**src/rtl/call_stack_if.sv**
```systemverilog
// Push/pop/status bundle for call_stack. With CALL_STACK_PEEK_EN defined, the
// interface also carries the peek_idx/peek_data/peek_valid signals.
interface call_stack_if #(
  parameter int unsigned WIDTH = 12,
  parameter int unsigned CNT_W = 4
);
  logic             push;
  logic             pop;
  logic [WIDTH-1:0] din;
  logic             clr_err;
  logic [WIDTH-1:0] dout;
  logic [CNT_W-1:0] count;
  logic             empty;
  logic             full;
  logic             overflow;
  logic             underflow;
`ifdef CALL_STACK_PEEK_EN
  logic [CNT_W-1:0] peek_idx;
  logic [WIDTH-1:0] peek_data;
  logic             peek_valid;

  modport master (
    output push, pop, din, clr_err, peek_idx,
    input  dout, count, empty, full, overflow, underflow, peek_data, peek_valid
  );
  modport slave (
    input  push, pop, din, clr_err, peek_idx,
    output dout, count, empty, full, overflow, underflow, peek_data, peek_valid
  );
`else
  modport master (
    output push, pop, din, clr_err,
    input  dout, count, empty, full, overflow, underflow
  );
  modport slave (
    input  push, pop, din, clr_err,
    output dout, count, empty, full, overflow, underflow
  );
`endif
endinterface

```
**src/rtl/call_stack.sv**
```systemverilog
// Parametrised return-address stack with count/status, sticky error flags,
// reject or circular overflow and push+pop replace-top. Optional CALL_STACK_PEEK_EN.
module call_stack #(
  parameter int unsigned WIDTH    = 12,
  parameter int unsigned DEPTH    = 8,
  parameter int unsigned OVF_MODE = 0
) (
  input  logic         clk,
  input  logic         rst_n,
  call_stack_if.slave  bus
);
  localparam int unsigned CNT_W = $clog2(DEPTH + 1);
  localparam int unsigned PTR_W = $clog2(DEPTH);

  typedef enum logic [2:0] {
    OP_HOLD,
    OP_PUSH,
    OP_PUSH_FULL,
    OP_POP,
    OP_REPLACE,
    OP_UNDERFLOW
  } op_e;

  logic [WIDTH-1:0] mem_q [DEPTH];
  logic [PTR_W-1:0] ptr_q, ptr_d;
  logic [CNT_W-1:0] cnt_q, cnt_d;
  logic             ovf_q, ovf_d;
  logic             unf_q, unf_d;
  logic [PTR_W-1:0] ptr_inc, ptr_top;
  logic             is_empty, is_full;
  logic             we;
  logic [PTR_W-1:0] waddr;
  op_e              op;

  assign is_empty = (cnt_q == '0);
  assign is_full  = (cnt_q == CNT_W'(DEPTH));
  assign ptr_inc  = (ptr_q == PTR_W'(DEPTH - 1)) ? '0 : ptr_q + PTR_W'(1);
  assign ptr_top  = (ptr_q == '0) ? PTR_W'(DEPTH - 1) : ptr_q - PTR_W'(1);

  always_comb begin
    op = OP_HOLD;
    unique case ({bus.push, bus.pop})
      2'b10:   op = is_full  ? OP_PUSH_FULL : OP_PUSH;
      2'b01:   op = is_empty ? OP_UNDERFLOW : OP_POP;
      2'b11:   op = is_empty ? OP_UNDERFLOW : OP_REPLACE;
      default: op = OP_HOLD;
    endcase
  end

  always_comb begin
    ptr_d = ptr_q;
    cnt_d = cnt_q;
    ovf_d = bus.clr_err ? 1'b0 : ovf_q;
    unf_d = bus.clr_err ? 1'b0 : unf_q;
    we    = 1'b0;
    waddr = ptr_q;
    case (op)
      OP_PUSH: begin
        we    = 1'b1;
        ptr_d = ptr_inc;
        cnt_d = cnt_q + CNT_W'(1);
      end
      OP_PUSH_FULL: begin
        // Circular mode: the free slot is the oldest entry, so write there and keep count at DEPTH.
        ovf_d = 1'b1;
        if (OVF_MODE == 1) begin
          we    = 1'b1;
          ptr_d = ptr_inc;
        end
      end
      OP_POP: begin
        ptr_d = ptr_top;
        cnt_d = cnt_q - CNT_W'(1);
      end
      OP_REPLACE: begin
        we    = 1'b1;
        waddr = ptr_top;
      end
      OP_UNDERFLOW: unf_d = 1'b1;
      default: ;
    endcase
  end

  always_ff @(posedge clk) begin
    if (!rst_n) begin
      ptr_q <= '0;
      cnt_q <= '0;
      ovf_q <= 1'b0;
      unf_q <= 1'b0;
    end else begin
      ptr_q <= ptr_d;
      cnt_q <= cnt_d;
      ovf_q <= ovf_d;
      unf_q <= unf_d;
    end
  end

  always_ff @(posedge clk) begin
    if (rst_n && we) mem_q[waddr] <= bus.din;
  end

  assign bus.dout      = is_empty ? '0 : mem_q[ptr_top];
  assign bus.count     = cnt_q;
  assign bus.empty     = is_empty;
  assign bus.full      = is_full;
  assign bus.overflow  = ovf_q;
  assign bus.underflow = unf_q;

`ifdef CALL_STACK_PEEK_EN
  int               pk_pos;
  logic [PTR_W-1:0] pk_addr;
  logic             pk_valid;

  assign pk_valid = (bus.peek_idx < cnt_q);

  // peek_idx < count <= DEPTH when valid, so a single +DEPTH restores the modulo.
  always_comb begin
    pk_pos  = 0;
    pk_addr = '0;
    if (pk_valid) begin
      pk_pos = int'(ptr_q) - 1 - int'(bus.peek_idx);
      if (pk_pos < 0) pk_pos = pk_pos + int'(DEPTH);
      pk_addr = PTR_W'(pk_pos);
    end
  end

  assign bus.peek_valid = pk_valid;
  assign bus.peek_data  = pk_valid ? mem_q[pk_addr] : '0;
`endif
endmodule

```
**src/flat_wrapper.sv**
```systemverilog
// flat-port wrapper written by rule: the top's interface ports become plain ports
module call_stack_flat 
#(
  parameter int unsigned WIDTH    = 12,
  parameter int unsigned DEPTH    = 8,
  parameter int unsigned OVF_MODE = 0
)
  (clk, rst_n, bus_push, bus_pop, bus_din, bus_clr_err, bus_dout, bus_count, bus_empty, bus_full, bus_overflow, bus_underflow);
  call_stack_if #(.WIDTH(WIDTH), .CNT_W(4)) bus_i ();
  input  logic clk;
  input  logic rst_n;
  input wire logic [$bits(bus_i.push)-1:0] bus_push;
  input wire logic [$bits(bus_i.pop)-1:0] bus_pop;
  input wire logic [$bits(bus_i.din)-1:0] bus_din;
  input wire logic [$bits(bus_i.clr_err)-1:0] bus_clr_err;
  output wire logic [$bits(bus_i.dout)-1:0] bus_dout;
  output wire logic [$bits(bus_i.count)-1:0] bus_count;
  output wire logic [$bits(bus_i.empty)-1:0] bus_empty;
  output wire logic [$bits(bus_i.full)-1:0] bus_full;
  output wire logic [$bits(bus_i.overflow)-1:0] bus_overflow;
  output wire logic [$bits(bus_i.underflow)-1:0] bus_underflow;
  assign bus_i.push = bus_push;
  assign bus_i.pop = bus_pop;
  assign bus_i.din = bus_din;
  assign bus_i.clr_err = bus_clr_err;
  assign bus_dout = bus_i.dout;
  assign bus_count = bus_i.count;
  assign bus_empty = bus_i.empty;
  assign bus_full = bus_i.full;
  assign bus_overflow = bus_i.overflow;
  assign bus_underflow = bus_i.underflow;
  call_stack #(.WIDTH(WIDTH), .DEPTH(DEPTH), .OVF_MODE(OVF_MODE)) u_core (.clk(clk), .rst_n(rst_n), .bus(bus_i));
endmodule
```
**config.mk**
```make
export PLATFORM = ihp-sg13g2
export DESIGN_NAME = call_stack_flat
export DESIGN_NICKNAME = d
export VERILOG_FILES = /design/src/rtl/call_stack_if.sv /design/src/rtl/call_stack.sv /design/src/flat_wrapper.sv
export SDC_FILE = /design/constraint.sdc
export NUM_CORES = 1
export LEC_CHECK = 0
export ABC_AREA = 1
export BUFFER_PORTS_ARGS = -buffer_cell sg13g2_buf_2
export CORE_MARGIN = 20
export CORE_UTILIZATION = 50
export CTS_BUF_LIST = sg13g2_buf_4
export DETAILED_ROUTE_END_ITERATION = 6
export MAX_ROUTING_LAYER = Metal4
export PLACE_DENSITY = 0.73
export SLEW_MARGIN = 15
export SYNTH_ARGS = -nofsm -noshare
export SYNTH_HDL_FRONTEND = slang
export SYNTH_SLANG_ARGS = --single-unit
```
**constraint.sdc**
```tcl
create_clock -name clk -period 1.3 [get_ports clk]
set_clock_uncertainty 0.15 [all_clocks]
set_input_delay 0.065 -clock clk [delete_from_list [all_inputs] [get_ports clk]]
set_output_delay 0.065 -clock clk [all_outputs]
set_load 0.01 [all_outputs]
```
**ihp-sg13g2_excerpts/config.mk**
```make
# From ihp-sg13g2/config.mk (excerpt)
# The design's config.mk overrides what is set with ?=.
export DONT_USE_CELLS += \
sg13g2_lgcp_1 \
sg13g2_sighold \
sg13g2_slgcp_1 \
sg13g2_dfrbp_2
export IO_PLACER_V ?= Metal2
export IO_PLACER_H ?= Metal3
export MIN_ROUTING_LAYER    ?= Metal2
export MAX_ROUTING_LAYER    ?= Metal5
```
**ihp-sg13g2_excerpts/tech.lef**
```lef
# From ihp-sg13g2/lef/sg13g2_tech.lef (excerpt)
LAYER Metal2
  TYPE ROUTING ;
  DIRECTION VERTICAL ;
  PITCH 0.48 ;
  WIDTH 0.20 ;
END Metal2
LAYER Metal3
  TYPE ROUTING ;
  DIRECTION HORIZONTAL ;
  PITCH 0.42 ;
  WIDTH 0.20 ;
END Metal3
LAYER Metal4
  TYPE ROUTING ;
  DIRECTION VERTICAL ;
  PITCH 0.48 ;
  WIDTH 0.20 ;
END Metal4
LAYER Metal5
  TYPE ROUTING ;
  DIRECTION HORIZONTAL ;
  PITCH 0.42 ;
  WIDTH 0.20 ;
END Metal5
# From ihp-sg13g2/lef/sg13g2_stdcell.lef (excerpt)
SITE CoreSite
  CLASS CORE ;
  SIZE 0.48 BY 3.78 ;
END CoreSite
```
**ihp-sg13g2_excerpts/setRC.tcl**
```tcl
# From ihp-sg13g2/setRC.tcl (excerpt)
# Resistance in kohm and capacitance in pF, per um of wire. Final timing uses extracted values instead.
set_layer_rc -layer Metal2 -resistance 2.53519E-03 -capacitance 1.69121E-04
set_layer_rc -layer Metal3 -resistance 1.54329E-03 -capacitance 1.82832E-04
set_layer_rc -layer Metal4 -resistance 6.31424E-04 -capacitance 1.66454E-04
set_layer_rc -layer Metal5 -resistance 6.84051E-04 -capacitance 8.57431E-05
set_wire_rc -signal -resistance 2.07259E-03 -capacitance 1.73072E-04
set_wire_rc -clock -resistance 2.48603E-03 -capacitance 1.44812E-04
```
**ihp-sg13g2_excerpts/cells.lib**
```liberty
/* An excerpt, not the whole library; the values are those that the flow read. Cells: for some kinds
   of gate, the type with the most instances after synthesis of the first run. Some cells of the
   worst setup path after synthesis of the first run are included. Delay tables are given for some
   arcs of that path. Of an arc's conditions, only those that set its delay on the path are kept.
   Everything else is left out. */
/* ihp-sg13g2/lib/sg13g2_stdcell_typ_1p20V_25C.lib */
library (sg13g2_stdcell_typ_1p20V_25C) {
  delay_model : table_lookup;
  capacitive_load_unit (1,pf);
  leakage_power_unit : "1pW";
  time_unit : "1ns";
  voltage_unit : "1V";
  input_threshold_pct_fall : 50;
  input_threshold_pct_rise : 50;
  nom_temperature : 25;
  nom_voltage : 1.2;
  output_threshold_pct_fall : 50;
  output_threshold_pct_rise : 50;
  slew_lower_threshold_pct_fall : 20;
  slew_lower_threshold_pct_rise : 20;
  slew_upper_threshold_pct_fall : 80;
  slew_upper_threshold_pct_rise : 80;
  operating_conditions (sg13g2_stdcell_typ_1p20V_25C) {
    process : 1;
    temperature : 25;
    voltage : 1.2;
  }
  lu_table_template (TIMING_DELAY_7x7ds1) {
    variable_1 : input_net_transition;
    variable_2 : total_output_net_capacitance;
  }
  cell (sg13g2_a21o_1) {
    area : 12.7008;
    pin (X) {
      direction : "output";
      function : "((A1*A2)+B1)";
      timing () {
        related_pin : "A2";
        timing_sense : positive_unate;
        timing_type : combinational;
        when : "!B1";
        cell_fall (TIMING_DELAY_7x7ds1) {
          index_1 ("0.0186, 0.0966, 0.174, 0.3294, 0.6408, 1.263, 2.5074");
          index_2 ("0.001, 0.0234, 0.039, 0.0648, 0.108, 0.18, 0.3");
          values ( \
            "0.100553, 0.165033, 0.201213, 0.259171, 0.355489, 0.515701, 0.782203", \
            "0.131804, 0.196942, 0.23306, 0.291116, 0.387456, 0.548023, 0.814058", \
            "0.153553, 0.220067, 0.256482, 0.31468, 0.411171, 0.57123, 0.837844", \
            "0.18601, 0.25557, 0.292401, 0.350942, 0.447564, 0.607951, 0.87445", \
            "0.229472, 0.306266, 0.343796, 0.40263, 0.499519, 0.660145, 0.926723", \
            "0.282862, 0.371853, 0.412092, 0.472445, 0.56862, 0.728643, 0.996356", \
            "0.351107, 0.459021, 0.503041, 0.567354, 0.664991, 0.826321, 1.09324" \
          );
        }
      }
    }
    pin (A1) {
      direction : "input";
      capacitance : 0.00271758;
      rise_capacitance : 0.00270998;
      fall_capacitance : 0.00272519;
    }
    pin (A2) {
      direction : "input";
      capacitance : 0.00280734;
      rise_capacitance : 0.00285139;
      fall_capacitance : 0.00276328;
    }
    pin (B1) {
      direction : "input";
      capacitance : 0.00263163;
      rise_capacitance : 0.00269596;
      fall_capacitance : 0.00256731;
    }
  }
  cell (sg13g2_a22oi_1) {
    area : 10.8486;
    cell_leakage_power : 138.865;
    pin (Y) {
      direction : "output";
      function : "!((A1*A2)+(B1*B2))";
    }
    pin (A1) {
      direction : "input";
      capacitance : 0.00310361;
      rise_capacitance : 0.00308057;
      fall_capacitance : 0.00312665;
    }
    pin (A2) {
      direction : "input";
      capacitance : 0.00309569;
      rise_capacitance : 0.00314706;
      fall_capacitance : 0.00304433;
    }
    pin (B1) {
      direction : "input";
      capacitance : 0.00303787;
      rise_capacitance : 0.00317505;
      fall_capacitance : 0.0029007;
    }
    pin (B2) {
      direction : "input";
      capacitance : 0.00301539;
      rise_capacitance : 0.00307879;
      fall_capacitance : 0.002952;
    }
  }
  cell (sg13g2_dfrbpq_1) {
    area : 48.9888;
    cell_leakage_power : 510.516;
    pin (Q) {
      direction : "output";
      function : "IQ";
      timing () {
        related_pin : "CLK";
        timing_sense : non_unate;
        timing_type : rising_edge;
        cell_rise (TIMING_DELAY_7x7ds1) {
          index_1 ("0.0186, 0.0966, 0.174, 0.3294, 0.6408, 1.263, 2.5074");
          index_2 ("0.001, 0.0234, 0.039, 0.0648, 0.108, 0.18, 0.3");
          values ( \
            "0.156312, 0.221556, 0.264872, 0.336742, 0.456284, 0.655461, 0.98727", \
            "0.193883, 0.259702, 0.303134, 0.374646, 0.494267, 0.693571, 1.02603", \
            "0.219552, 0.28525, 0.328671, 0.400172, 0.519756, 0.718981, 1.05283", \
            "0.258003, 0.323679, 0.367198, 0.438686, 0.558207, 0.75734, 1.0894", \
            "0.313349, 0.378983, 0.422406, 0.494019, 0.613563, 0.812697, 1.14462", \
            "0.389671, 0.455303, 0.498808, 0.570266, 0.689911, 0.889149, 1.22102", \
            "0.492522, 0.55849, 0.601935, 0.673454, 0.793027, 0.992345, 1.32417" \
          );
        }
      }
    }
    pin (CLK) {
      direction : "input";
      capacitance : 0.00276968;
      rise_capacitance : 0.00296935;
      fall_capacitance : 0.00253673;
    }
    pin (D) {
      direction : "input";
      capacitance : 0.00141962;
      rise_capacitance : 0.00140953;
      fall_capacitance : 0.00142972;
    }
    pin (RESET_B) {
      direction : "input";
      capacitance : 0.00508666;
      rise_capacitance : 0.00509659;
      fall_capacitance : 0.00507838;
    }
    ff (IQ,IQN) {
      clear : "RESET_B'";
      clocked_on : "CLK";
      next_state : "D";
    }
  }
  cell (sg13g2_inv_1) {
    area : 5.4432;
    cell_leakage_power : 63.0032;
    pin (Y) {
      direction : "output";
      function : "!(A)";
    }
    pin (A) {
      direction : "input";
      capacitance : 0.00286745;
      rise_capacitance : 0.0029192;
      fall_capacitance : 0.00281571;
    }
  }
  cell (sg13g2_nand2_1) {
    area : 7.2576;
    cell_leakage_power : 81.2456;
    pin (Y) {
      direction : "output";
      function : "!(A*B)";
    }
    pin (A) {
      direction : "input";
      capacitance : 0.00288593;
      rise_capacitance : 0.00292764;
      fall_capacitance : 0.00284422;
    }
    pin (B) {
      direction : "input";
      capacitance : 0.00297812;
      rise_capacitance : 0.00309603;
      fall_capacitance : 0.0028602;
    }
  }
  cell (sg13g2_nor2_1) {
    area : 7.2576;
    pin (Y) {
      direction : "output";
      function : "!(A+B)";
      timing () {
        related_pin : "B";
        timing_sense : negative_unate;
        timing_type : combinational;
        cell_rise (TIMING_DELAY_7x7ds1) {
          index_1 ("0.0186, 0.0966, 0.174, 0.3294, 0.6408, 1.263, 2.5074");
          index_2 ("0.001, 0.0234, 0.039, 0.0648, 0.108, 0.18, 0.3");
          values ( \
            "0.0354437, 0.167884, 0.257977, 0.406183, 0.654438, 1.06774, 1.75696", \
            "0.0583183, 0.203188, 0.293381, 0.442158, 0.690831, 1.10461, 1.79402", \
            "0.0706742, 0.236449, 0.327929, 0.476635, 0.725244, 1.14, 1.82824", \
            "0.0875366, 0.294866, 0.395804, 0.54924, 0.798443, 1.21217, 1.90141", \
            "0.110238, 0.382659, 0.507416, 0.682432, 0.944948, 1.36212, 2.05097", \
            "0.139966, 0.503209, 0.664244, 0.885028, 1.19355, 1.64636, 2.34522", \
            "0.178398, 0.659607, 0.878351, 1.16965, 1.5666, 2.11326, 2.89652" \
          );
        }
      }
    }
    pin (A) {
      direction : "input";
      capacitance : 0.00304068;
      rise_capacitance : 0.00301218;
      fall_capacitance : 0.00306918;
    }
    pin (B) {
      direction : "input";
      capacitance : 0.00291906;
      rise_capacitance : 0.00299277;
      fall_capacitance : 0.00284534;
    }
  }
  cell (sg13g2_o21ai_1) {
    area : 9.072;
    cell_leakage_power : 126.64;
    pin (Y) {
      direction : "output";
      function : "!((A1+A2)*B1)";
    }
    pin (A1) {
      direction : "input";
      capacitance : 0.00337155;
      rise_capacitance : 0.00346418;
      fall_capacitance : 0.00327892;
    }
    pin (A2) {
      direction : "input";
      capacitance : 0.0033406;
      rise_capacitance : 0.00352754;
      fall_capacitance : 0.00315366;
    }
    pin (B1) {
      direction : "input";
      capacitance : 0.00320963;
      rise_capacitance : 0.00329962;
      fall_capacitance : 0.00311964;
    }
  }
}
```
# Word-level counts from Yosys, hierarchy flattened
# Memory sizes are Yosys's and may differ from the RTL's.
# Cells that the tools add are included.
# Widths: inputs -> output; s select.
# word_totals
register_bits,9
ram_bits,96
inputBits,17
elab_cells,42
memories,1
# op_classes
add_sub_neg,4
eq_ne,10
n_mux,16
reduce_logical,7
# mem_list
memory,depth,word_bits,read_ports,rd_clocked_by_memory_dff,wr,line,rtl
u_core.mem_q,8,12,1,0,1,call_stack.sv:24,logic [WIDTH-1:0] mem_q [DEPTH];
# ops
cell,count
$mux 12,1
$mux 3,4
$eq 3x3->1 const B,3
$pmux 3 s3,1
$pmux 4 s2,1
$mux 1,7
$eq 3x2->1 const B,2
$pmux 3 s2,1
$reduce_bool 2->1,3
$add 4x1->4 const B,1
$eq 2x2->1 const B,2
$eq 4x4->1 const B,1
$logic_not 4->1,1
$sub 4x1->4 const B,1
$add 3x1->3 const B,1
$eq 3x1->1 const B,1
$logic_not 3->1,1
$sub 3x1->3 const B,1
$eq 2x1->1 const B,1
$mux 2,1
$reduce_or 2->1,1
$logic_and 1x1->1,1

# Longest topological paths before layout
# Gate-level depths: netlist of the first run.
# depth
word_depth,9
depth_mapped,12
mapped_depth_nobuf,10

# Least setup slack after synthesis of the first run
# No wires, ideal clock.
# synth_timing
path_kind,reg-to-reg
start,"reg u_core.cnt_q[0], in the netlist u_core.bus.count[0]"
end,mem u_core.mem_q[5][10]
t_arrival_ns,1.182
t_required_ns,1.022
path_slack_ns,-0.160
path_stages_with_launch,11
synth_period_minus_slack_ns,1.460
cell_sequence,dfrbpq_1 -> nor2_1 -> nand2_1 -> nor2_1 -> nor2b_1 -> inv_1 -> a21o_1 -> nor2_1 -> nand2_2 -> buf_2 -> o21ai_1
# synth_between
elab_chain_len,9
# synth_rtl
item,line,rtl
"start, declared",call_stack.sv:26,"logic [CNT_W-1:0] cnt_q, cnt_d;"
"start signal, assigned",call_stack.sv:92,cnt_q <= cnt_d;
$eq 4x4->1 *,call_stack.sv:36,assign is_full = (cnt_q == CNT_W'(DEPTH));
net bus_full,flat_wrapper.sv:19,output wire logic [$bits(bus_i.full)-1:0] bus_full;
$mux 2 *,call_stack.sv:43,2'b10: op = is_full ? OP_PUSH_FULL : OP_PUSH;
$pmux 3 s3 *,call_stack.sv:42,"unique case ({bus.push, bus.pop})"
$eq 3x1->1 or $eq 3x3->1 (tied branches),call_stack.sv:57,case (op)
$reduce_or 2->1 (no line),-,
$mux 1,call_stack.sv:57,
$logic_and 1x1->1,call_stack.sv:99,if (rst_n && we) mem_q[waddr] <= bus.din;
$mux 1,call_stack.sv:99,
$mux 1 (implied by the code),call_stack.sv:99,
"end, declared",call_stack.sv:24,
# The timed path passes the listed nets; every way through them passes the cells marked *.

# Final worst setup path of the first run
# layout_timing
start,reg u_core.ptr_q[0]
end,mem u_core.mem_q[2][2]
# layout_between
elab_chain_len,3
# layout_rtl
item,line,rtl
"start, declared",call_stack.sv:25,"logic [PTR_W-1:0] ptr_q, ptr_d;"
"start signal, assigned",call_stack.sv:91,ptr_q <= ptr_d;
$sub 3x1->3 or $logic_not 3->1 (tied branches),call_stack.sv:38,assign ptr_top = (ptr_q == '0) ? PTR_W'(DEPTH - 1) : ptr_q - PTR_W'(1);
$mux 3,call_stack.sv:38,
$mux 3 *,call_stack.sv:57,
# Every way passes the cells marked *; elsewhere a longest branch is shown, timed or not.

# Use of the excerpt's cells after synthesis of the first run
# synth_cells_by_type
lib_cell,count,area_um2
nand2_1,131,950.7
o21ai_1,124,1124.9
dfrbpq_1,105,5143.8
inv_1,37,201.4
a22oi_1,29,314.6
nor2_1,23,166.9
a21o_1,2,25.4
types not in the excerpt (18),108,1101.3
total,559,9029.2

# Cell delays on the worst setup path before layout of the first run
# No wires, ideal clock.
# synth_path_start
path_kind,reg-to-reg
launch_clk_at_ns,0.0000
# synth_path_arcs
lib_cell,pins,edges,input_slew_ns,load_pF,arc_delay_ns,t_out_ns
dfrbpq_1,CLK->Q,rise->rise,0.0000,0.0290,0.2279,0.2279
nor2_1,A->Y,rise->fall,0.1254,0.0057,0.0737,0.3016
nand2_1,A->Y,fall->rise,0.0484,0.0030,0.0372,0.3388
nor2_1,B->Y,rise->fall,0.0339,0.0158,0.0635,0.4023
nor2b_1,A->Y,fall->rise,0.0638,0.0060,0.0797,0.4820
inv_1,A->Y,rise->fall,0.0754,0.0084,0.0578,0.5398
a21o_1,A2->X,fall->fall,0.0422,0.0084,0.1313,0.6710
nor2_1,B->Y,fall->rise,0.0434,0.0235,0.1799,0.8510
nand2_2,B->Y,rise->fall,0.2090,0.0165,0.1216,0.9726
buf_2,A->X,fall->fall,0.0813,0.0315,0.1320,1.1045
o21ai_1,A2->Y,fall->rise,0.0610,0.0014,0.0774,1.1819
# synth_capture
t_arrival_ns,1.1819
t_required_ns,1.0221
path_slack_ns,-0.1598

==> results.json, run 1 <==
{
  "start_util_pct": 52.5,
  "worst_r2r_path_depth": 12,
  "fin_util_pct": 74.6,
  "dp_hpwl_um": 14100,
  "r2r_end": "u_core.mem_q[2][2]",
  "worstPathBufferInverterCount": 5,
  "gp_congestion": 0.608,
  "peakVddDrop_uv": 13500,
  "final_cell_mix": "124 x o21ai_1, 105 x tiehi, 104 x nand2_1",
  "vias": 4876,
  "rrSetupSlack_ps": -470,
  "hold_end": "u_core.bus.count[2]",
  "seqCellArea_sq_um": 5150,
  "multiInputGateArea_sq_um": 3540,
  "final_common_cell": "o21ai_1",
  "power_mw": 10.1,
  "die_h_um": 174,
  "htree_levels": 4,
  "drt-initial-drc-count": 362,
  "cts.sinks": 105,
  "vias_per_cell": 5.80,
  "drive_gt1_share_pct": 24.9,
  "hold_class": "in -> reg",
  "drv_fanout": 1,
  "grt_overflow": 0,
  "critPathArrivalTime_ps": 1780,
  "io_buffers": 36,
  "path_max_fanout": 4,
  "core-area_sq_um": 17200,
  "grt_use_total_pct": 12.9,
  "nFillCells": 726,
  "power_density_nw_per_um2": 787,
  "clk_latency_ps": 300,
  "finalSetupViolations": 111,
  "violations": "max-fanout violations, negative setup slack",
  "hold_path_startpoint": "bus_push",
  "setup.worst_path.end_class": "flop",
  "clk_pin_slew_ps": 60,
  "routed_wirelength_um": 21900,
  "outcome": "finished, violations left",
  "tapCellCount": 0,
  "area_growth_pct": 42.3,
  "highest_layer": "Metal4",
  "n_antenna_cell": 0,
  "min_period_ps": 1770,
  "dp_slack_ps": -212,
  "row_count": 34,
  "rsz0062_at_grt": "true",
  "maxCapViolCount": 0,
  "die_width_um": 174,
  "ant_nets": 0,
  "grt_max_degree": 17,
  "ys_types": 25,
  "cts.path.max_buffers": 2,
  "first_pass_iters": 4,
  "cts_tree": "built",
  "crit_type": "reg -> reg",
  "cp_common_cell": "nor2_2",
  "fin_crit_sh_pct": 136,
  "critPathMaxStageDelay_ps": 220,
  "yosys_warnings": 1,
  "cts_made_buffers": 17,
  "syn_inst": 559,
  "cp.required_ps": 1320,
  "synth-seq-area-share_pct": 57.0,
  "fin_ws_ps": -466,
  "antenna_found_initial": 0,
  "dieArea_sq_um": 30400,
  "rr_startpoint": "u_core.ptr_q[0]",
  "critical_path.cell_chain": "nor2_2, inv_2, nor2_2, nor2_2, buf_2, o21ai_1, buf_2, inv_4, nor2_2, nand2_2, buf_8, o21ai_1",
  "finalHoldViolCount": 0,
  "syn_area_sq_um": 9030,
  "start_kind": "flop",
  "avgSynthCellArea_sq_um": 16.2,
  "route.metal4.wl_um": 1830,
  "relSlewSlack_pct": 90.4,
  "max_freq_mhz": 566,
  "clk_root_buffer_cell": "buf_4",
  "remaining_drc_errors": 0,
  "hold_ws_ps": 121,
  "io_pins": 37,
  "fin_nets": 845,
  "metal2_length_um": 11400,
  "wire_per_inst_um": 26.0,
  "p_leak_nw": 380,
  "grt_pass1_wl_um": 32400,
  "slew_violations": 0,
  "crit_slowest_cell": "dfrbpq_2",
  "holdPathStages": 7,
  "worstMarginPinSlew_ps": 242,
  "wl_metal3_um": 8590,
  "crit_family": "simple AND/OR/NAND/NOR gates",
  "grt_pass1_vias": 4772,
  "synth-seq-cells": 105
}
kinds of logic (layout without fill, tap and decap cells):
logic type | after synthesis | in the layout | share of synthesized area [%]
XOR/XNOR | 3 | 3 | 0.482
flip-flops | 105 | 105 | 57.0
AND/OR/NAND/NOR | 200 | 200 | 17.5
AO/OA/AOI/OAI | 180 | 180 | 19.3
buffers and inverters | 70 | 248 | 5.71
other | 1 | 105 | 0.0804
power breakdown:
| part | internal, mW | total (mW) | switching, mW |
|---|---|---|---|
| clock network | 0.515 | 1.27 | 0.759 |
| registers | 5.93 | 6.38 | 0.445 |
| logic | 1.14 | 2.46 | 1.32 |
| total | 7.59 | 10.1 | 2.53 |
layout make-up:
cell class                      instances  area share (%)
Tie cell                              105            5.93
Sequential cell                       105            40.1
Multi-Input combinational cell        383            27.6
Clock inverter                         15           0.636
Timing Repair Buffer                  177            21.7
Inverter                               39            2.08
Clock buffer                           17            1.92
how the worst max path moves through the flow:
stage | start | to | cells after the start
global placement | u_core.bus.count[0] | u_core.mem_q[7][9] | 10
global route | u_core.ptr_q[0] | u_core.mem_q[2][6] | 12
finish | u_core.ptr_q[0] | u_core.mem_q[2][2] | 12
detailed placement | u_core.bus.count[3] | u_core.mem_q[1][9] | 10
floorplan | u_core.bus.count[0] | u_core.mem_q[0][10] | 9
CTS | u_core.ptr_q[1] | bus_dout[7] | 10
repair_timing:
item,in CTS,in global routing
resized for setup,105,71
pin swaps,28,22
hold buffers,16,0
endpoints found under the hold margin,105,0
setup buffers,39,16
endpoints found under the setup margin,114,116
state kept, by name, summed over array words and instances, names as in the netlist:
signal,flops
u_core.mem_q,96
u_core.bus.count,4
u_core.ptr_q,3
u_core.bus.underflow,1
u_core.bus.overflow,1
cells in the mapped netlist:
cell / number / area [sq um]
a21o_1: 2 / 25.4
a21oi_1: 16 / 145
a21oi_2: 1 / 14.5
a221oi_1: 8 / 116
a22oi_1: 29 / 315
and2_1: 2 / 18.1
and3_1: 2 / 25.4
buf_1: 14 / 102
buf_2: 9 / 81.6
buf_4: 8 / 116
dfrbpq_1: 105 / 5140
inv_1: 37 / 201
inv_2: 2 / 14.5
nand2_1: 131 / 951
nand2_2: 8 / 87.1
nand2b_1: 8 / 72.6
nand3_1: 13 / 118
nand4_1: 4 / 43.5
nor2_1: 23 / 167
nor2_2: 6 / 65.3
nor2b_1: 2 / 18.1
nor2b_2: 1 / 12.7
o21ai_1: 124 / 1120
tiehi: 1 / 7.26
xnor2_1: 3 / 43.5
routing by layer:
metal   GRT usage (%)  vias to the layer above
Metal1              -                     2419
Metal3           13.0                      231
Metal2           23.9                     2226
Metal5              -                        -
Metal4           1.68                        0
worst register-to-register path, stage by stage (launching register included):
cell and delay, ps:
dfrbpq_2 220, nor2_2 140, inv_2 60, nor2_2 90
nor2_2 80, buf_2 90, o21ai_1 120, buf_2 150
inv_4 40, nor2_2 90, nand2_2 170, buf_8 130
o21ai_1 110
stage by stage:
step	area (sq um)	TNS [ps]	instances
floorplan	9850	-6540	663
global placement	10700	-11380	759
detailed placement	10700	-17120	759
CTS	12500	-19700	844
global route	12800	-49730	841
finish	12800	-43770	841
(Power assumes the default switching activity.)
==> run 2, diff against run 1 <==
--- a/config.mk
+++ b/config.mk
@@ -12,7 +12,7 @@
 export CTS_BUF_LIST = sg13g2_buf_4
 export DETAILED_ROUTE_END_ITERATION = 6
 export MAX_ROUTING_LAYER = Metal4
-export PLACE_DENSITY = 0.73
+export PLACE_DENSITY_LB_ADDON = 0.12
 export SLEW_MARGIN = 15
 export SYNTH_ARGS = -nofsm -noshare
 export SYNTH_HDL_FRONTEND = slang
==> results.json, run 2 (synthesis gave the netlist of run 1 again) <==
{
  "outcome": "finished, violations left",
  "violations": "max-fanout violations, negative setup slack",
  "dp_hpwl_um": 13900,
  "row_count": 34,
  "start_kind": "flop",
  "clk_pin_slew_ps": 60,
  "fin_nets": 853,
  "grt_max_degree": 17,
  "fin_cells": 849,
  "slew_violations": 0,
  "fin_ws_ps": -394,
  "hold_path_startpoint": "bus_pop",
  "grt_use_total_pct": 11.9,
  "routed_wirelength_um": 20000,
  "fin_crit_sh_pct": 130,
  "peakVddDrop_uv": 9630,
  "start_util_pct": 52.5,
  "cp.required_ps": 1310,
  "drt-initial-drc-count": 275,
  "wire_per_inst_um": 23.6,
  "rr_startpoint": "u_core.ptr_q[0]",
  "critPathArrivalTime_ps": 1710,
  "dieArea_sq_um": 30400,
  "drive_gt1_share_pct": 23.6,
  "maxCapViolCount": 0,
  "cp-startpoint": "u_core.ptr_q[0]",
  "path_max_fanout": 8,
  "relSlewSlack_pct": 89.6,
  "die_h_um": 174,
  "io_pins": 37,
  "dp_slack_ps": -207,
  "core-area_sq_um": 17200,
  "worstMarginPinSlew_ps": 260,
  "cts.sinks": 105,
  "grt_pass1_wl_um": 30400,
  "dp_cells": 759,
  "finalSetupViolations": 116,
  "antenna_found_initial": 0,
  "route.metal4.wl_um": 1350,
  "drv_fanout": 1,
  "area_growth_pct": 41.4,
  "setup.worst_path.end_class": "flop",
  "final_cell_area_sq_um": 12800,
  "clk_root_buffer_cell": "buf_4",
  "first_pass_iters": 5,
  "largest-register": "u_core.mem_q",
  "cts_tree": "built",
  "reg_top3": "u_core.mem_q (96), u_core.bus.count (4), u_core.ptr_q (3)",
  "final_cell_mix": "124 x o21ai_1, 105 x tiehi, 102 x nand2_1",
  "die_width_um": 174,
  "rsz0062_at_grt": "true",
  "remaining_drc_errors": 0,
  "placed_area_sq_um": 10800,
  "largest_reg_flops": 96,
  "metal2_length_um": 10700,
  "hold_class": "in -> reg",
  "clk_latency_ps": 300,
  "io_buffers": 36,
  "htree_levels": 4,
  "final_common_cell": "o21ai_1",
  "vias": 4753,
  "setup_tns_ps": -33760,
  "grt_overflow": 0,
  "power_density_nw_per_um2": 792,
  "finalHoldViolCount": 0,
  "cts.path.max_buffers": 2,
  "ant_nets": 0,
  "p_leak_nw": 378,
  "crit_type": "reg -> reg",
  "max_freq_mhz": 590,
  "cts_made_buffers": 17,
  "wl_metal3_um": 7960,
  "tapCellCount": 0,
  "min_period_ps": 1690,
  "n_antenna_cell": 0,
  "nFillCells": 753,
  "gp_congestion": 0.608,
  "vias_per_cell": 5.60,
  "grt_pass1_vias": 4648
}
-- run 2: critical path, stage by stage, from the launching register on --
cell      delay, ps
dfrbpq_2        210
nor2_2          140
inv_2            70
nor2_2           90
nor2_2           70
o21ai_1         240
inv_2            90
nor2_2          100
nand2_2         150
buf_8           130
o21ai_1         110
-- run 2: timing repair --
| item | in CTS | in global routing |
|---|---|---|
| hold buffers | 16 | 0 |
| endpoints found under the setup margin | 113 | 116 |
| pin swaps | 26 | 26 |
| setup buffers | 27 | 25 |
| resized for setup | 106 | 53 |
| endpoints found under the hold margin | 105 | 0 |
-- run 2: path summary, 6_finish.rpt --
| check | to | slack (ps) | cells past startpoint |
|---|---|---|---|
| min | u_core.bus.count[2] | 120 | 7 |
| min reg2reg | u_core.mem_q[0][6] | 140 | 2 |
| max reg2reg | u_core.mem_q[0][8] | -390 | 10 |
| max | u_core.mem_q[0][8] | -390 | 10 |
-- run 2: layer usage --
metal | vias to the layer above | track usage [%] | part of all wire [%]
Metal5 | - | - | 0
Metal4 | 0 | 0.855 | 6.8
Metal3 | 162 | 12.7 | 40
Metal2 | 2152 | 22.1 | 53
Metal1 | 2439 | - | -
-- run 2: where the power goes --
group	total, mW	switching (mW)	internal (mW)
Clock	1.27	0.751	0.515
Combinational	2.47	1.26	1.21
Sequential	6.38	0.442	5.94
Total	10.1	2.45	7.66
-- run 2: stage by stage --
| stage | util [%] | power (mW) | hold WS, ps |
|---|---|---|---|
| 2_1_floorplan | - | 7.54 | 22.7 |
| 3_3_place_gp | 62.5 | 8.21 | 113 |
| 3_5_place_dp | 62.5 | 8.31 | 117 |
| 4_1_cts | 71.1 | 9.93 | 70.5 |
| 5_1_grt | 74.2 | 10.6 | 130 |
| 6_report | 74.2 | 10.1 | 122 |
-- run 2: area by class of cell --
cell class	count	area (sq um)	share of cell area [%]
Inverter	39	270	2.12
Tie cell	105	762	5.97
Clock buffer	17	247	1.93
Multi-Input combinational cell	383	3510	27.5
Clock inverter	15	81.6	0.640
Timing Repair Buffer	185	2740	21.5
Sequential cell	105	5150	40.4
==> run 3, diff against run 2 <==
--- a/config.mk
+++ b/config.mk
@@ -5,7 +5,6 @@
 export SDC_FILE = /design/constraint.sdc
 export NUM_CORES = 1
 export LEC_CHECK = 0
-export ABC_AREA = 1
 export BUFFER_PORTS_ARGS = -buffer_cell sg13g2_buf_2
 export CORE_MARGIN = 20
 export CORE_UTILIZATION = 50
@@ -13,6 +12,7 @@
 export DETAILED_ROUTE_END_ITERATION = 6
 export MAX_ROUTING_LAYER = Metal4
 export PLACE_DENSITY_LB_ADDON = 0.12
+export SKIP_LAST_GASP = 1
 export SLEW_MARGIN = 15
 export SYNTH_ARGS = -nofsm -noshare
 export SYNTH_HDL_FRONTEND = slang
==> results.json, run 3 <==
{
  "vias_per_cell": 5.49,
  "synth-seq-area-share_pct": 54.1,
  "metal2_length_um": 9320,
  "path_max_fanout": 8,
  "crit_family": "buffers and inverters",
  "critPathMaxStageDelay_ps": 220,
  "relSlewSlack_pct": 92.5,
  "io_pins": 37,
  "yosys.area.top_type_share_pct": 54.1,
  "clk_pin_slew_ps": 50,
  "finalSetupViolations": 104,
  "grt_use_total_pct": 10.4,
  "routed_wirelength_um": 17500,
  "dp_hpwl_um": 12200,
  "antenna_found_initial": 0,
  "critPathArrivalTime_ps": 1300,
  "max_freq_mhz": 658,
  "grt_overflow": 0,
  "cp.depth": 8,
  "rr_startpoint": "u_core.bus.count[3]",
  "setup.worst_path.end_class": "primary output",
  "syn_area_sq_um": 9510,
  "route.metal4.wl_um": 334,
  "slew_violations": 0,
  "placed_area_sq_um": 10800,
  "clk_root_buffer_cell": "buf_4",
  "r2r_end": "u_core.mem_q[7][1]",
  "wl_metal3_um": 7860,
  "largest_reg_flops": 96,
  "avgSynthCellArea_sq_um": 20.5,
  "worstMarginPinSlew_ps": 188,
  "power_density_nw_per_um2": 736,
  "dp_slack_ps": -152,
  "power_mw": 8.98,
  "cts.sinks": 105,
  "drive_gt1_share_pct": 21.5,
  "synth_top_area_cell": "dfrbpq_1",
  "synth-main-ff-cell": "dfrbpq_1",
  "fin_crit_sh_pct": 117,
  "syn_inst": 465,
  "io_buffers": 36,
  "nFillCells": 800,
  "start_util_pct": 52.2,
  "finalHoldViolCount": 0,
  "synth-seq-cells": 105,
  "cp-startpoint": "u_core.ptr_q[0]",
  "wire_per_inst_um": 25.3,
  "p_leak_nw": 477,
  "violations": "max-fanout violations, negative setup slack",
  "die_width_um": 178,
  "die_h_um": 178,
  "vias": 3797,
  "min_period_ps": 1520,
  "n_antenna_cell": 0,
  "area_growth_pct": 28.2,
  "gp_congestion": 0.583,
  "synth.area.top_cells": "dfrbpq_1 54%, mux2_1 19%, a22oi_1 2.7%",
  "clk_latency_ps": 300,
  "cp.required_ps": 1090,
  "outcome": "finished, violations left",
  "cts_made_buffers": 17,
  "critical_path.cell_chain": "buf_1, nor2b_2, buf_8, buf_16, a22oi_1, nand2_1, a221oi_1, buf_2",
  "maxCapViolCount": 0,
  "final_cell_mix": "105 x tiehi, 99 x dfrbpq_1, 97 x mux2_1",
  "fin_ws_ps": -220,
  "largest-register": "u_core.mem_q",
  "cts.path.max_buffers": 2,
  "rrSetupSlack_ps": -90,
  "yosysMostFrequentCell": "dfrbpq_1",
  "hold_path_startpoint": "bus_push",
  "htree_levels": 4,
  "grt_pass1_wl_um": 26700,
  "grt_pass1_vias": 4007,
  "worst_r2r_path_depth": 7,
  "first_pass_iters": 4,
  "core-area_sq_um": 18200,
  "fin_nets": 704,
  "reg_top3": "u_core.mem_q (96), u_core.bus.count (4), u_core.ptr_q (3)",
  "final_common_cell": "tiehi",
  "yosys_warnings": 1,
  "crit_slowest_cell": "dfrbpq_2",
  "rsz0062_at_grt": "true",
  "dieArea_sq_um": 31700,
  "drv_fanout": 1,
  "peakVddDrop_uv": 8800,
  "ant_nets": 0,
  "start_kind": "flop",
  "hold_class": "in -> reg",
  "tapCellCount": 0,
  "remaining_drc_errors": 0,
  "final_cell_area_sq_um": 12200,
  "ys_top_cells_by_count": "105 x dfrbpq_1, 97 x mux2_1, 29 x buf_1",
  "grt_max_degree": 17,
  "cts_tree": "built",
  "worstPathBufferInverterCount": 4,
  "crit_end": "bus_dout[6]",
  "row_count": 35,
  "drt-initial-drc-count": 125,
  "hold_ws_ps": 82.5,
  "crit_type": "reg -> out",
  "ys_types": 30
}
run 3: per-layer routing:
layer | vias to the layer above | part of all wire, % | global-route usage [%]
Metal1 | 2033 | - | -
Metal2 | 1701 | 53 | 18.3
Metal3 | 63 | 45 | 12.3
Metal4 | 0 | 1.9 | 0.0288
Metal5 | - | 0 | -
run 3: worst min path at each step:
stage / end / slack (ps) / cells after the start
detailed placement: u_core.bus.underflow / 160 / 4
CTS: u_core.ptr_q[2] / 60 / 6
global route: u_core.ptr_q[2] / 80 / 6
global placement: u_core.bus.overflow / 150 / 4
finish: u_core.ptr_q[2] / 80 / 6
floorplan: u_core.bus.underflow / 80 / 3
run 3: cell type report:
cell class	instances	area (sq um)	share of cell area (%)
Multi-Input combinational cell	287	3830	31.4
Timing Repair Buffer	146	2020	16.6
Tie cell	105	762	6.25
Sequential cell	105	5150	42.3
Inverter	25	138	1.13
Clock inverter	7	38.1	0.312
Clock buffer	17	247	2.02
run 3: where the power goes:
group / switching (mW) / internal (mW) / total (mW)
Sequential: 0.310 / 5.61 / 5.92
Clock: 0.702 / 0.495 / 1.20
Combinational: 0.734 / 1.12 / 1.86
Total: 1.75 / 7.23 / 8.98
run 3: what timing repair did:
item / 4_1_cts / 5_1_grt
hold buffers: 17 / 0
setup buffers: 18 / 12
endpoints found under the hold margin: 102 / 0
endpoints found under the setup margin: 87 / 113
pin swaps: 32 / 33
resized for setup: 55 / 49
run 3: cells by family (layout without fill, tap and decap cells):
| group | after synthesis | in the layout | share of synthesized area, % |
|---|---|---|---|
| buffers and inverters | 72 | 195 | 6.79 |
| multiplexers | 101 | 101 | 20.1 |
| flip-flops | 105 | 105 | 54.1 |
| other | 1 | 105 | 0.0763 |
| AO/OA/AOI/OAI | 78 | 78 | 8.52 |
| XOR/XNOR | 6 | 6 | 0.916 |
| AND/OR/NAND/NOR | 102 | 102 | 9.52 |
run 3: per-stage QoR:
stage / std cells / TNS, ps / util, %
after global routing: 692 / -15740 / 66.9
after floorplan: 569 / -1350 / -
after CTS: 682 / -3680 / 64.8
after detailed placement: 625 / -3020 / 59.1
after global placement: 625 / -3490 / 59.1
final: 692 / -6190 / 66.9
run 3: tightest hold or removal path: stages:
cell,delay (ps)
buf_2,90
nand2b_2,40
a21oi_2,50
nand3_1,80
nand2_2,60
mux2_1,120
